File: src/rtl/conv_pkg.sv
// conv_pkg: shared limits and types for the conv line-buffer sequencer
package conv_pkg;
   localparam int PIXEL_W = 8;
   localparam int IMAGE_MAX_W = 16;
   localparam int IMAGE_MAX_H = 16;
   localparam int COL_W = $clog2(IMAGE_MAX_W);
   localparam int ROW_W = $clog2(IMAGE_MAX_H);
   localparam int WID_W = $clog2(IMAGE_MAX_W + 1);
   typedef enum logic [1:0] {IDLE, FIRST, RUN, FLUSH} sched_state_t;
   typedef struct packed {
      logic [ROW_W-1:0] row;
      logic [COL_W-1:0] col;
      logic             top;
      logic             bottom;
      logic             left;
      logic             right;
   } win_meta_t;
   typedef struct packed {
      logic      vld;
      win_meta_t meta;
   } pipe_ent_t;
endpackage

File: src/rtl/conv_lb_sched_pipe.sv
// conv_lb_sched_pipe: meta shift register matching the line-buffer push-to-output latency
module conv_lb_sched_pipe
   import conv_pkg::pipe_ent_t;
#(
   parameter int DEPTH = 2
) (
   input  logic      clk,
   input  logic      rst,
   input  logic      en,
   input  pipe_ent_t din,
   output pipe_ent_t dout
);
   pipe_ent_t stage [DEPTH];
   always_ff @(posedge clk) begin
      if (rst) begin
         for (int i = 0; i < DEPTH; i++) stage[i] <= '0;
      end else if (en) begin
         stage[0] <= din;
         for (int i = 1; i < DEPTH; i++) stage[i] <= stage[i-1];
      end
   end
   assign dout = stage[DEPTH-1];
endmodule

File: src/rtl/conv_lb_sched.sv
// conv_lb_sched: sequences pushes/pops into the line-buffer column, tracks raster
// position and emits column-aligned window strobes with border flags.
module conv_lb_sched
   import conv_pkg::PIXEL_W, conv_pkg::ROW_W, conv_pkg::COL_W, conv_pkg::WID_W,
          conv_pkg::sched_state_t, conv_pkg::win_meta_t, conv_pkg::pipe_ent_t,
          conv_pkg::IDLE, conv_pkg::FIRST, conv_pkg::RUN, conv_pkg::FLUSH;
#(
   parameter int KERNEL_H    = 3,
   parameter int IMAGE_MAX_W = conv_pkg::IMAGE_MAX_W,
   parameter int IMAGE_MAX_H = conv_pkg::IMAGE_MAX_H,
   parameter int LB_LAT      = 2
) (
   input  logic                clk,
   input  logic                rst,
   input  logic                s_vld_i,
   output logic                s_rdy_o,
   input  logic [PIXEL_W-1:0]  s_dat_i,
   input  logic                s_sof_i,
   input  logic                s_eol_i,
   input  logic                s_eof_i,
   output logic [KERNEL_H-2:0] lb_push_o,
   output logic [KERNEL_H-2:0] lb_pop_o,
   output logic                lb_sof_o,
   output logic                lb_eol_o,
   output logic [PIXEL_W-1:0]  lb_dat_o,
   output logic                win_vld_o,
   input  logic                win_rdy_i,
   output win_meta_t           win_meta_o,
   output logic                err_o
);
   localparam int NB = KERNEL_H - 1;
   localparam int CNT_W = $clog2(LB_LAT + 1);
   sched_state_t     state, state_n;
   logic [ROW_W-1:0] row, cur_row;
   logic [COL_W-1:0] col, cur_col;
   logic [WID_W-1:0] width, col_nx;
   logic [CNT_W-1:0] fcnt;
   logic             acc, take, sof_acc, first, col_max, eol, eof, step, adv, mis;
   pipe_ent_t        pin, pout;
   assign s_rdy_o = ~rst & (state != FLUSH) & (~win_vld_o | win_rdy_i);
   assign acc     = s_vld_i & s_rdy_o;
   assign sof_acc = acc & s_sof_i;
   // a pixel is taken into the buffers unless it is dropped while hunting for sof
   assign take    = acc & ((state != IDLE) | s_sof_i);
   assign step    = ~rst & (state == FLUSH) & (~win_vld_o | win_rdy_i);
   assign adv     = acc | step;
   assign first   = sof_acc | (state == FIRST);
   assign cur_row = sof_acc ? '0 : row;
   assign cur_col = sof_acc ? '0 : col;
   assign col_nx  = WID_W'(cur_col) + WID_W'(1);
   assign col_max = cur_col == COL_W'(IMAGE_MAX_W - 1);
   assign eol     = take & (s_eol_i | col_max);
   assign eof     = eol & s_eol_i & s_eof_i;
   assign mis     = col_nx != width;
   always_ff @(posedge clk) begin
      if (rst) state <= IDLE;
      else state <= state_n;
   end
   always_comb begin
      state_n = (step & (fcnt == CNT_W'(LB_LAT - 1))) ? IDLE :
                eof ? FLUSH : (eol & first) ? RUN : sof_acc ? FIRST : state;
   end
   always_comb begin
      lb_push_o = '0;
      lb_pop_o  = '0;
      for (int k = 0; k < NB; k++) begin
         lb_push_o[k] = step | (take & (int'(cur_row) >= k));
         lb_pop_o[k]  = step | (take & (int'(cur_row) > k));
      end
      err_o = acc & (~take | (s_sof_i & (state != IDLE)) | (~s_eol_i & col_max) |
                     ((state == RUN) & ~s_sof_i & eol & mis));
   end
   assign lb_sof_o = sof_acc;
   assign lb_eol_o = eol;
   assign lb_dat_o = take ? s_dat_i : '0;
   always_ff @(posedge clk) begin
      if (rst) begin
         row   <= '0;
         col   <= '0;
         width <= '0;
         fcnt  <= '0;
      end else begin
         if (take) begin
            col <= eol ? '0 : cur_col + COL_W'(1);
            row <= (eol & (cur_row != ROW_W'(IMAGE_MAX_H - 1))) ? cur_row + ROW_W'(1) : cur_row;
            if (eol & first) width <= col_nx;
         end
         fcnt <= (state == FLUSH) ? fcnt + CNT_W'(step) : '0;
      end
   end
   always_comb begin
      pin             = '0;
      pin.vld         = take & (int'(cur_row) >= KERNEL_H - 1);
      pin.meta.row    = cur_row;
      pin.meta.col    = cur_col;
      pin.meta.top    = cur_row == ROW_W'(KERNEL_H - 1);
      pin.meta.bottom = s_eof_i;
      pin.meta.left   = cur_col == '0;
      pin.meta.right  = ~first & ~mis;
   end
   conv_lb_sched_pipe #(.DEPTH(LB_LAT)) u_pipe (
      .clk  (clk),
      .rst  (rst),
      .en   (adv),
      .din  (pin),
      .dout (pout)
   );
   always_ff @(posedge clk) begin
      if (rst) begin
         win_vld_o  <= 1'b0;
         win_meta_o <= '0;
      end else if (adv) begin
         win_vld_o  <= pout.vld;
         win_meta_o <= pout.meta;
      end else if (win_rdy_i) begin
         win_vld_o  <= 1'b0;
      end
   end
endmodule

File: config.mk
export PLATFORM = ihp-sg13g2
export DESIGN_NAME = conv_lb_sched
export DESIGN_NICKNAME = d
export VERILOG_FILES = /design/src/rtl/conv_pkg.sv /design/src/rtl/conv_lb_sched_pipe.sv /design/src/rtl/conv_lb_sched.sv
export SDC_FILE = /design/constraint.sdc
export NUM_CORES = 1
export LEC_CHECK = 0
export BUFFER_PORTS_ARGS = -buffer_cell sg13g2_buf_4
export CAP_MARGIN = 20
export CORE_MARGIN = 25
export CORE_UTILIZATION = 29
export CTS_BUF_LIST = sg13g2_buf_8
export DETAILED_ROUTE_END_ITERATION = 12
export SKIP_CTS_REPAIR_TIMING = 1
export SYNTH_ARGS = -nofsm -noshare
export SYNTH_HDL_FRONTEND = slang
export SYNTH_SLANG_ARGS = --single-unit
File: constraint.sdc
create_clock -name clk -period 4.1 [get_ports clk]
set_clock_uncertainty 0.15 [all_clocks]
set_input_delay 0 -clock clk [delete_from_list [all_inputs] [get_ports clk]]
set_output_delay 0 -clock clk [all_outputs]
set_load 0.01 [all_outputs]
After elaboration in Yosys (flattened, before gate mapping)
Memories as Yosys holds them, arrays and structs flattened.
Cells that the tools add are included.
{"block": "word_totals", "ff_bits": 30, "latchBits": 0, "ramBits": 26, "mem_bits_ro": 0, "inputBits": 15, "output_inout_bits": 29, "wordCells": 100, "n_memories": 1}
{"memory": "u_pipe.stage", "depth": 2, "word_bits": 13, "read_ports": 2, "rd_ports_with_merged_regs": 0, "write_ports": 2, "line": "conv_lb_sched_pipe.sv:13", "text": "pipe_ent_t stage [DEPTH];"}
{"block": "classes", "addsub": 4, "mul": 0, "div": 0, "n_lt_le_gt_ge": 4, "eq_ne": 9, "shift": 0, "muxes": 17, "n_bitwise": 46, "reduce_logical": 7}
{"cell": "13-bit 2-to-1 mux", "n": 2}
{"cell": "1-bit AND", "n": 24}
{"cell": "4-bit 2-to-1 mux", "n": 4}
{"cell": "1-bit bitwise OR", "n": 14}
{"cell": "4-bit by 1-bit adder with 4-bit output (second input constant)", "n": 2}
{"cell": "4-bit by 1-bit > comparator with 1-bit output (second input constant)", "n": 2}
{"cell": "8-bit 2-to-1 mux", "n": 1}
{"cell": "1-bit inverter", "n": 8}
{"cell": "1-bit 2-to-1 mux", "n": 7}
{"cell": "2-bit 2-to-1 mux", "n": 3}
{"cell": "4-bit by 1-bit adder with 5-bit output (second input constant)", "n": 1}
{"cell": "5-bit != test", "n": 1}
{"cell": "2-bit by 1-bit equality test with 1-bit output (second input constant)", "n": 2}
{"cell": "2-bit equality test (second input constant)", "n": 2}
{"cell": "4-bit by 2-bit equality test with 1-bit output (second input constant)", "n": 1}
{"cell": "4-bit equality test (second input constant)", "n": 1}
{"cell": "4-bit by 1-bit greater-or-equal comparator with 1-bit output (second input constant)", "n": 1}
{"cell": "4-bit by 2-bit greater-or-equal comparator with 1-bit output (second input constant)", "n": 1}
{"cell": "4-bit logical NOT", "n": 1}
{"cell": "4-bit != test (second input constant)", "n": 1}
{"cell": "2-bit nonzero test", "n": 2}
{"cell": "2-bit OR reduction", "n": 2}
{"cell": "3-bit nonzero test", "n": 1}
{"cell": "2-bit by 1-bit adder with 2-bit output", "n": 1}
{"cell": "2 further kinds", "n": 2}

Longest topological paths before layout
Gate-level depths: netlist of run 1.
{"block": "logic_depth", "word_depth": 13, "ltp_mapped": 9, "depth_no_buf": 7}

Cells and area by module
From an unflattened synthesis of run 1, not the netlist that was laid out.
{"block": "hier_totals", "hier_cells": 368, "hier_area_um2": 5840.4}
{"mod": "conv_lb_sched", "n_inst": 1, "cells_per_inst": 241, "area_per_inst_um2": 3401.8, "seq_area_each_um2": 1469.7}
{"mod": "conv_lb_sched_pipe", "n_inst": 1, "cells_per_inst": 127, "area_per_inst_um2": 2438.6, "seq_area_each_um2": 1273.7}

Worst setup path after synthesis of run 1
Ideal clock, no wire load.
{"block": "synth_path", "path_type": "register -> register", "from": "reg col[2]", "to": "reg row[1]", "setup_time_ps": 122, "arrival_ps": 1028, "required_time_ps": 3828, "setup_slack_ps": 2800, "stages_incl_launch_ff": 8, "path_buffers": 1, "synth_period_minus_slack_ps": 1300, "cell_sequence": "dfrbpq_1 buf_8 nand4_1 and2_1 nor3_2 and3_2 mux2_1 nor2_1"}
{"block": "synth_between", "elab_chain_cells": 6}
{"item": "start, declared", "line": "conv_lb_sched.sv:35", "text": "logic [COL_W-1:0] col, cur_col;"}
{"item": "start signal, assigned", "line": "conv_lb_sched.sv:84", "text": "col <= eol ? '0 : cur_col + COL_W'(1);"}
{"item": "4-bit 2-to-1 mux", "line": "conv_lb_sched.sv:49", "text": "assign cur_col = sof_acc ? '0 : col;"}
{"item": "4-bit equality test", "line": "conv_lb_sched.sv:51", "text": "assign col_max = cur_col == COL_W'(IMAGE_MAX_W - 1);"}
{"item": "1-bit bitwise OR", "line": "conv_lb_sched.sv:52", "text": "assign eol = take & (s_eol_i | col_max);"}
{"item": "1-bit AND", "line": "conv_lb_sched.sv:52"}
{"item": "1-bit AND", "line": "conv_lb_sched.sv:85", "text": "row <= (eol & (cur_row != ROW_W'(IMAGE_MAX_H - 1))) ? cur_row + ROW_W'(1) : cur_row;"}
{"item": "4-bit 2-to-1 mux", "line": "conv_lb_sched.sv:85"}
{"item": "end signal, assigned", "line": "conv_lb_sched.sv:85"}
{"item": "end, declared", "line": "conv_lb_sched.sv:34", "text": "logic [ROW_W-1:0] row, cur_row;"}
Every way passes these cells.
A chain may end at the register's enable or synchronous reset.

Worst setup path in the final report of run 1
{"block": "layout_path", "from": "reg state[1]", "to": "reg win_meta_o[8] (netlist name)"}
{"block": "layout_between", "elab_chain_cells": 5, "word_cells_on_any_way": 8, "cone_classes": "eq/ne: 2; bitwise: 6"}
{"item": "start, declared", "line": "conv_lb_sched.sv:33", "text": "sched_state_t state, state_n;"}
{"item": "start signal, assigned", "line": "conv_lb_sched.sv:57", "text": "else state <= state_n;"}
{"item": "2-bit != test", "line": "conv_lb_sched.sv:40", "text": "assign s_rdy_o = ~rst & (state != FLUSH) & (~win_vld_o | win_rdy_i);"}
{"item": "1-bit AND (2 in a row)", "line": "conv_lb_sched.sv:40"}
{"item": "1-bit AND", "line": "conv_lb_sched.sv:41", "text": "assign acc = s_vld_i & s_rdy_o;"}
{"item": "1-bit bitwise OR (*)", "line": "conv_lb_sched.sv:46", "text": "assign adv = acc | step;"}
{"item": "end signal, assigned", "line": "conv_lb_sched.sv:114", "text": "win_meta_o <= pout.meta;"}
{"item": "end, declared", "line": "conv_lb_sched.sv:28", "text": "output win_meta_t win_meta_o,"}
Every way passes the cells marked *; elsewhere a longest branch is shown, timed or not.

==> results of run 1 <==
-- sequential cells by signal, indices dropped and copies added (netlist names) --
name,cells
fcnt,2
u_pipe.stage,26
win_vld_o,1
state,2
col,4
win_meta_o,12
width,5
row,4
-- worst min-delay path: stages --
cell and delay [ns]:
buf_4 0.06, and2_1 0.06, buf_4 0.07
-- cell usage in the layout, fill, tap and decap left out, types with 3 or more instances in the layout --
master         count
dfrbpq_1          56
buf_4             43
nor4_1             4
buf_1             22
inv_1             11
a21oi_1           29
dlygate4sd3_1      7
and2_1            13
xnor2_1            3
tiehi             56
nand2b_1           5
nor2_1            28
nor3_1             7
xor2_1             4
nor2b_1            4
a22oi_1            6
o21ai_1           32
a21o_1             4
buf_8              9
nand3_1           12
nand2_1           74
nand4_1            3
or2_1              3
-- metrics by stage --
step	util, %	instance area (sq um)	instances	power (uW)	hold slack [ns]
floorplan	-	5590	388	796	-0.0793
global placement	35.0	6170	433	819	0.0252
detailed placement	35.0	6170	433	821	0.0275
CTS	36.3	6380	442	1110	-0.165
global route	36.9	6490	449	1140	0.0532
finish	36.9	6490	449	1100	0.0436
-- report_power, final --
group / total [uW] / switching [uW] / internal, uW
registers: 751 / 3.19 / 747
clock network: 287 / 125 / 162
logic: 67.0 / 39.9 / 27.1
total: 1100 / 168 / 936
-- metal layers --
| layer | wire length (microns) | vias up | GRT usage (%) |
|---|---|---|---|
| Metal5 | 0 | - | 0 |
| Metal4 | 121 | 0 | 0 |
| Metal3 | 4740 | 22 | 7.26 |
| Metal2 | 4860 | 1045 | 9.07 |
| Metal1 | - | 1334 | - |
-- cell type report --
class                      instances  area, sq um  share of cell area (%)
sequential                        56         2740                    42.3
clock buffer                       9          212                    3.27
multi-input combinational        243         2150                    33.2
timing repair buffer              72          898                    13.8
tie                               56          406                    6.26
inverter                          13         78.0                    1.20
-- worst max path at each step --
stage / from / to / depth (start not counted)
final: state[1] / win_meta_o[8] / 8
after global routing: state[1] / win_meta_o[8] / 8
after CTS: state[0] / win_meta_o[8] / 8
after detailed placement: state[0] / win_meta_o[8] / 8
after global placement: state[0] / win_meta_o[8] / 8
after floorplan: col[2] / row[1] / 7
-- cells by family after synthesis --
logic type / synth area share, %
multiplexers: 0.349
other: 0.140
AO/OA/AOI/OAI: 13.2
AND/OR/NAND/NOR: 26.0
flip-flops: 52.8
XOR/XNOR: 1.96
buffers and inverters: 5.56
==> key figures, run 1 <==
STA
  – Final worst path period share: 44.0%
  – Fmax: 555 MHz
  – Unrepaired setup endpoints after global routing: no
  – Worst-Margin Slew: 0.433 ns
  – Final Max Slew Viols: 0
  – Max-fanout violation count: 0
  – Max-slew headroom: 82.7%
  – Final setup fails: 0
  – Setup_tns: 0 ns
  – Tmin final: 1.80 ns
  – Fin. Hold Viols: 0
  – Final setup margin: 2.30 ns

Detailed routing
  – Wire length per cell: 21.7 microns
  – Routed Wire Length: 9.72 mm
  – Pre-antenna DRT Iters: 4
  – Via/cell ratio: 5.35
  – Remaining DRCs: 0
  – Antenna-violating nets left: 0
  – Vias: 2401
  – Starting DRT DRC Count: 117

Run
  – Max-cap violations: 0

Worst setup path
  – Worst-path cell chain: and2_1 > nor2_1 > nor3_1 > buf_1 > buf_1 > buf_1 > nand2_1 > a21oi_1
  – Critical-path maximum fanout: 8
  – Setup CP Type: register to register
  – Reg-to-reg slack, setup: 2.30 ns
  – Path depth of the worst reg2reg path: 8
  – Most frequent CP cell: buf_1
  – Crit path arrival time: 1.70 ns
  – CP max-delay cell: nor3_1
  – CP Capture Type: register
  – FF-to-FF End: win_meta_o[8]
  – Worst r2r src: state[1]
  – Crit-path max cell delay: 0.35 ns
  – CP delay by family, top: simple AND/OR/NAND/NOR gates
  – Crit path launch type: register
  – Buf/Inv on CP: 3
  – Worst endpoint required time: 4.00 ns

Hold path
  – Hold depth: 3
  – Worst Hold End: lb_dat_o[6]
  – Launch point of the worst hold path: s_dat_i[6]
  – Worst Hold Class: input pin to output pin

Layout
  – Filler cell count: 1165
  – Share of layout cells above drive strength 1: 13.1%
  – Antenna diode count: 0
  – Fin nets: 466
  – Layout area overhead: 25.0%

Clock network
  – Clock tree sinks: 56
  – Max clock buf depth: 2
  – CTS tree: done
  – H-tree depth: 3
  – Reg clk slew, reported paths: 0.03 ns
  – Worst-skew pair later-pin latency: 0.18 ns
  – Clock root buffer: buf_8
  – Total CTS buffers: 9

Yosys
  – Commonest cells post-synth: nand2_1 (74), dfrbpq_1 (56), o21ai_1 (32)
  – Largest area contributor in the netlist: dfrbpq_1
  – Yosys top cell area share: 52.8%
  – Register area share after synthesis: 52.8%
  – Synth top area cells: dfrbpq_1 (53%), nand2_1 (10%), o21ai_1 (5.6%), a21oi_1 (5.1%), nor2_1 (3.9%)
  – Synth Warn #: 1
  – Ys flop type: dfrbpq_1
  – Mapped Area: 5190 sq um
  – Dominant cell by count in the synthesized netlist: nand2_1
  – Post-synth cell types: 36
  – Post-Syn Instances: 333
  – Synth Register Bits: 56
  – Syn_area_per_cell: 15.6 sq um

Die
  – Row cnt: 35
  – Die H: 184 microns
  – Die Width: 184 microns
  – Starting Density: 29.5%
  – I/O Pins: 44
  – Well Taps: 0
  – DIE AREA: 33800 sq um
  – Core ar.: 17600 sq um

Pwr
  – Cell Pwr Density: 170 nW/um^2
  – Leakage Power: 0.715 uW
  – Maximum VDD drop: 2.26 mV

Global route
  – Gr ovfl total: 0
  – Vias in the first global route: 2493
  – First-pass GRT wire length: 15.4 mm
  – Pin count of the biggest net entering global routing: 9
  – GRT Total Usage: 4.04%
  – Initial antenna violation count: 0

Placement
  – RD Place Congestion: 0.580
  – Pre-CTS setup slack: 2.31 ns
  – Port Buffer Count: 43
  – Hpwl dp: 7.80 mm

Outcome
  – Status: finished clean
Note: power is estimated with default switching activity, not from simulation.
==> inputs of run 2 (changes only) <==
--- a/config.mk
+++ b/config.mk
@@ -5,6 +5,7 @@
 export SDC_FILE = /design/constraint.sdc
 export NUM_CORES = 1
 export LEC_CHECK = 0
+export ABC_AREA = 1
 export BUFFER_PORTS_ARGS = -buffer_cell sg13g2_buf_4
 export CAP_MARGIN = 20
 export CORE_MARGIN = 25
==> constraint.sdc (replaced) <==
create_clock -name clk -period 1.85 [get_ports clk]
set_clock_uncertainty 0.15 [all_clocks]
set_input_delay 0 -clock clk [delete_from_list [all_inputs] [get_ports clk]]
set_output_delay 0 -clock clk [all_outputs]
set_load 0.01 [all_outputs]
==> run 2 against run 1 <==
Sequential power is 130% higher. Total power is 130% higher. Flip-flop and latch count stayed put. Setup slack worse by 2.2 ns. Critical endpoint is now err_o. Highest routed layer unchanged.
==> key figures, run 2 <==
Placement
  – Port Buffer Count: 43 (unchanged)
  – Inst Count DP: 412 (-4.8%)
  – RD Place Congestion: 0.558 (-3.9%)
  – Hpwl dp: 7.06 mm (-9.6%)

Detailed routing
  – Starting DRT DRC Count: 56 (-52%)
  – Pre-antenna DRT Iters: 4 (unchanged)
  – Antenna-violating nets left: 0 (unchanged)
  – Routed Wire Length: 8.85 mm (-9.0%)
  – Wire length per cell: 20.4 microns (-5.8%)
  – Remaining DRCs: 0 (unchanged)
  – Vias: 2218 (-7.6%)
  – Via/cell ratio: 5.11 (-4.4%)

Yosys
  – Dominant cell by count in the synthesized netlist: dfrbpq_1
  – Ys flop type: dfrbpq_1
  – Largest area contributor in the netlist: dfrbpq_1
  – Syn_area_per_cell: 15.6 sq um (-0.13%)
  – Commonest cells post-synth: dfrbpq_1 (56), inv_1 (48), nand2_1 (45)
  – Synth Register Bits: 56 (unchanged)
  – Register area share after synthesis: 57.4% (+4.6 points)
  – Yosys top cell area share: 57.4% (+4.6 points)
  – Post-Syn Instances: 307 (-7.8%)
  – Synth Warn #: 1 (unchanged)
  – Synth top area cells: dfrbpq_1 (57%), o21ai_1 (8.3%), nand2_1 (6.8%), inv_1 (5.5%), a21oi_1 (4.9%)
  – Mapped Area: 4780 sq um (-7.9%)
  – Post-synth cell types: 24 (-33%)

STA
  – Max-fanout violation count: 0 (unchanged)
  – Fin Hold WS: 0.0144 ns (-0.0292 ns)
  – Final setup fails: 0 (unchanged)
  – Worst-Margin Slew: 0.330 ns (-0.103 ns)
  – Fmax: 572 MHz
  – Final worst path period share: 94.6%
  – Unrepaired setup endpoints after global routing: yes
  – Final Max Slew Viols: 0 (unchanged)
  – Max-slew headroom: 86.8% (+4.1 points)
  – Fin. Hold Viols: 0 (unchanged)
  – Tmin final: 1.75 ns

Die
  – Core ar.: 15900 sq um (-9.5%)
  – Well Taps: 0 (unchanged)
  – Die H: 178 microns (-2.9%)
  – I/O Pins: 44 (unchanged)
  – DIE AREA: 31800 sq um (-5.8%)
  – Row cnt: 33 (-5.7%)
  – Starting Density: 30.0% (+0.50 points)
  – Die Width: 178 microns (-2.9%)

Global route
  – Initial antenna violation count: 0 (unchanged)
  – GRT Total Usage: 3.86% (-0.18 points)
  – Vias in the first global route: 2203 (-12%)
  – Pin count of the biggest net entering global routing: 9 (unchanged)
  – Gr ovfl total: 0 (unchanged)
  – First-pass GRT wire length: 13.7 mm (-11%)

Pwr
  – Maximum VDD drop: 5.83 mV (+160%)
  – Leakage Power: 0.635 uW (-11%)
  – Cell Pwr Density: 402 nW/um^2 (+140%)

Clock network
  – Clock tree sinks: 56 (unchanged)
  – CTS tree: done
  – Reg clk slew, reported paths: 0.03 ns (about the same)
  – H-tree depth: 3 (unchanged)
  – Clock root buffer: buf_8
  – Total CTS buffers: 9 (unchanged)
  – Worst-skew pair later-pin latency: 0.17 ns (about the same)
  – Max clock buf depth: 2 (unchanged)

Worst setup path
  – Worst-path cell chain: a21oi_2 > nand4_1 > buf_4 > nand3_1 > buf_1 > nand2_1 > nand2_1 > nand3_1 > nor2_1 > nand3_1 > nand2_1 > a21oi_1 > buf_4
  – CP max-delay cell: dfrbpq_1
  – Setup CP Type: register to output pin
  – Crit-path max cell delay: 0.21 ns (-0.14 ns)
  – CP Capture Type: output pin
  – Crit path launch type: register
  – Worst endpoint required time: 1.70 ns (-2.30 ns)
  – Critical-path maximum fanout: 5 (-3)
  – Crit path arrival time: 1.60 ns (-0.10 ns)

Hold path
  – Worst Hold Class: input pin to register

Layout
  – Most frequent cells in the layout: dfrbpq_1 (56), tiehi (56), inv_1 (48)
  – Max reg flops: 26 (unchanged)
  – Layout area overhead: 29.8%
  – Fin nets: 451 (-3.2%)
  – Reg with most FFs: u_pipe.stage
  – Antenna diode count: 0 (unchanged)
  – Share of layout cells above drive strength 1: 16.1% (+3.0 points)
  – Biggest registers after layout: u_pipe.stage x26, win_meta_o x12, width x5
  – Layout Cells excl Fill: 434 (-3.3%)

Run
  – Max-cap violations: 0 (unchanged)

Outcome
  – Status: finished clean
[run 2: cell count changes after synthesis, moves of 4 or more]
cell,change
inv_1,+37
o21ai_1,+12
nor4_1,-4
nor2_1,-10
nor2b_1,+7
and2_1,-11
nand2_1,-29
[run 2: worst paths after layout]
path,start,endpoint,slack (ns),depth (start not counted)
worst max-delay path,state[0],err_o,0.10,13
worst min-delay path,rst,row[3],0.01,3
worst max register to register,state[0],row[2],0.17,12
worst min register to register,u_pipe.stage[0][1],u_pipe.stage[0][1],0.14,2
[run 2: critical path, delay by kind of cell, from the launching register on]
family	cells	cell delay, ns
and+or+nand+nor	8	0.70
AOI/OAI and AO/OA	2	0.18
buffers and inverters	3	0.32
DFF	1	0.21
[run 2: final cells by class]
type,count,area [sq um]
Inverter,49,269
Clock buffer,9,212
Multi-Input combinational cell,188,1670
Tie cell,56,406
Fill cell,1017,9720
Sequential cell,56,2740
Timing Repair Buffer,76,902
[run 2: power breakdown]
part           switching [uW]  internal, uW
Clock                     274           358
Combinational            96.8          76.4
Sequential               11.3          1680
Total                     382          2110
[run 2: metrics by stage]
stage | util (%) | setup slack, ns | area [sq um] | power [uW] | TNS, ns
floorplan | - | 0.383 | 5180 | 1790 | 0
global placement | 36.7 | 0.187 | 5840 | 1870 | 0
detailed placement | 36.7 | 0.123 | 5840 | 1870 | 0
CTS | 38.0 | -0.0379 | 6050 | 2510 | -0.0379
global route | 39.0 | -0.0505 | 6210 | 2580 | -0.0505
finish | 39.0 | 0.101 | 6210 | 2500 | 0
[run 2: cell families after synthesis]
kind of cell    count (synthesis)  synth area share [%]
xor+xnor                        2                 0.607
compound gates                 80                  15.9
flops                          56                  57.4
simple gates                  106                  18.1
other cells                     1                 0.152
buf+inv                        62                  7.89
[run 2: layer usage]
metal / global-route usage [%] / part of all wire [%] / wire length (microns)
Metal2: 8.16 / 46 / 4070
Metal3: 7.31 / 53 / 4660
Metal4: 0 / 1.3 / 112
Metal5: 0 / 0 / 0
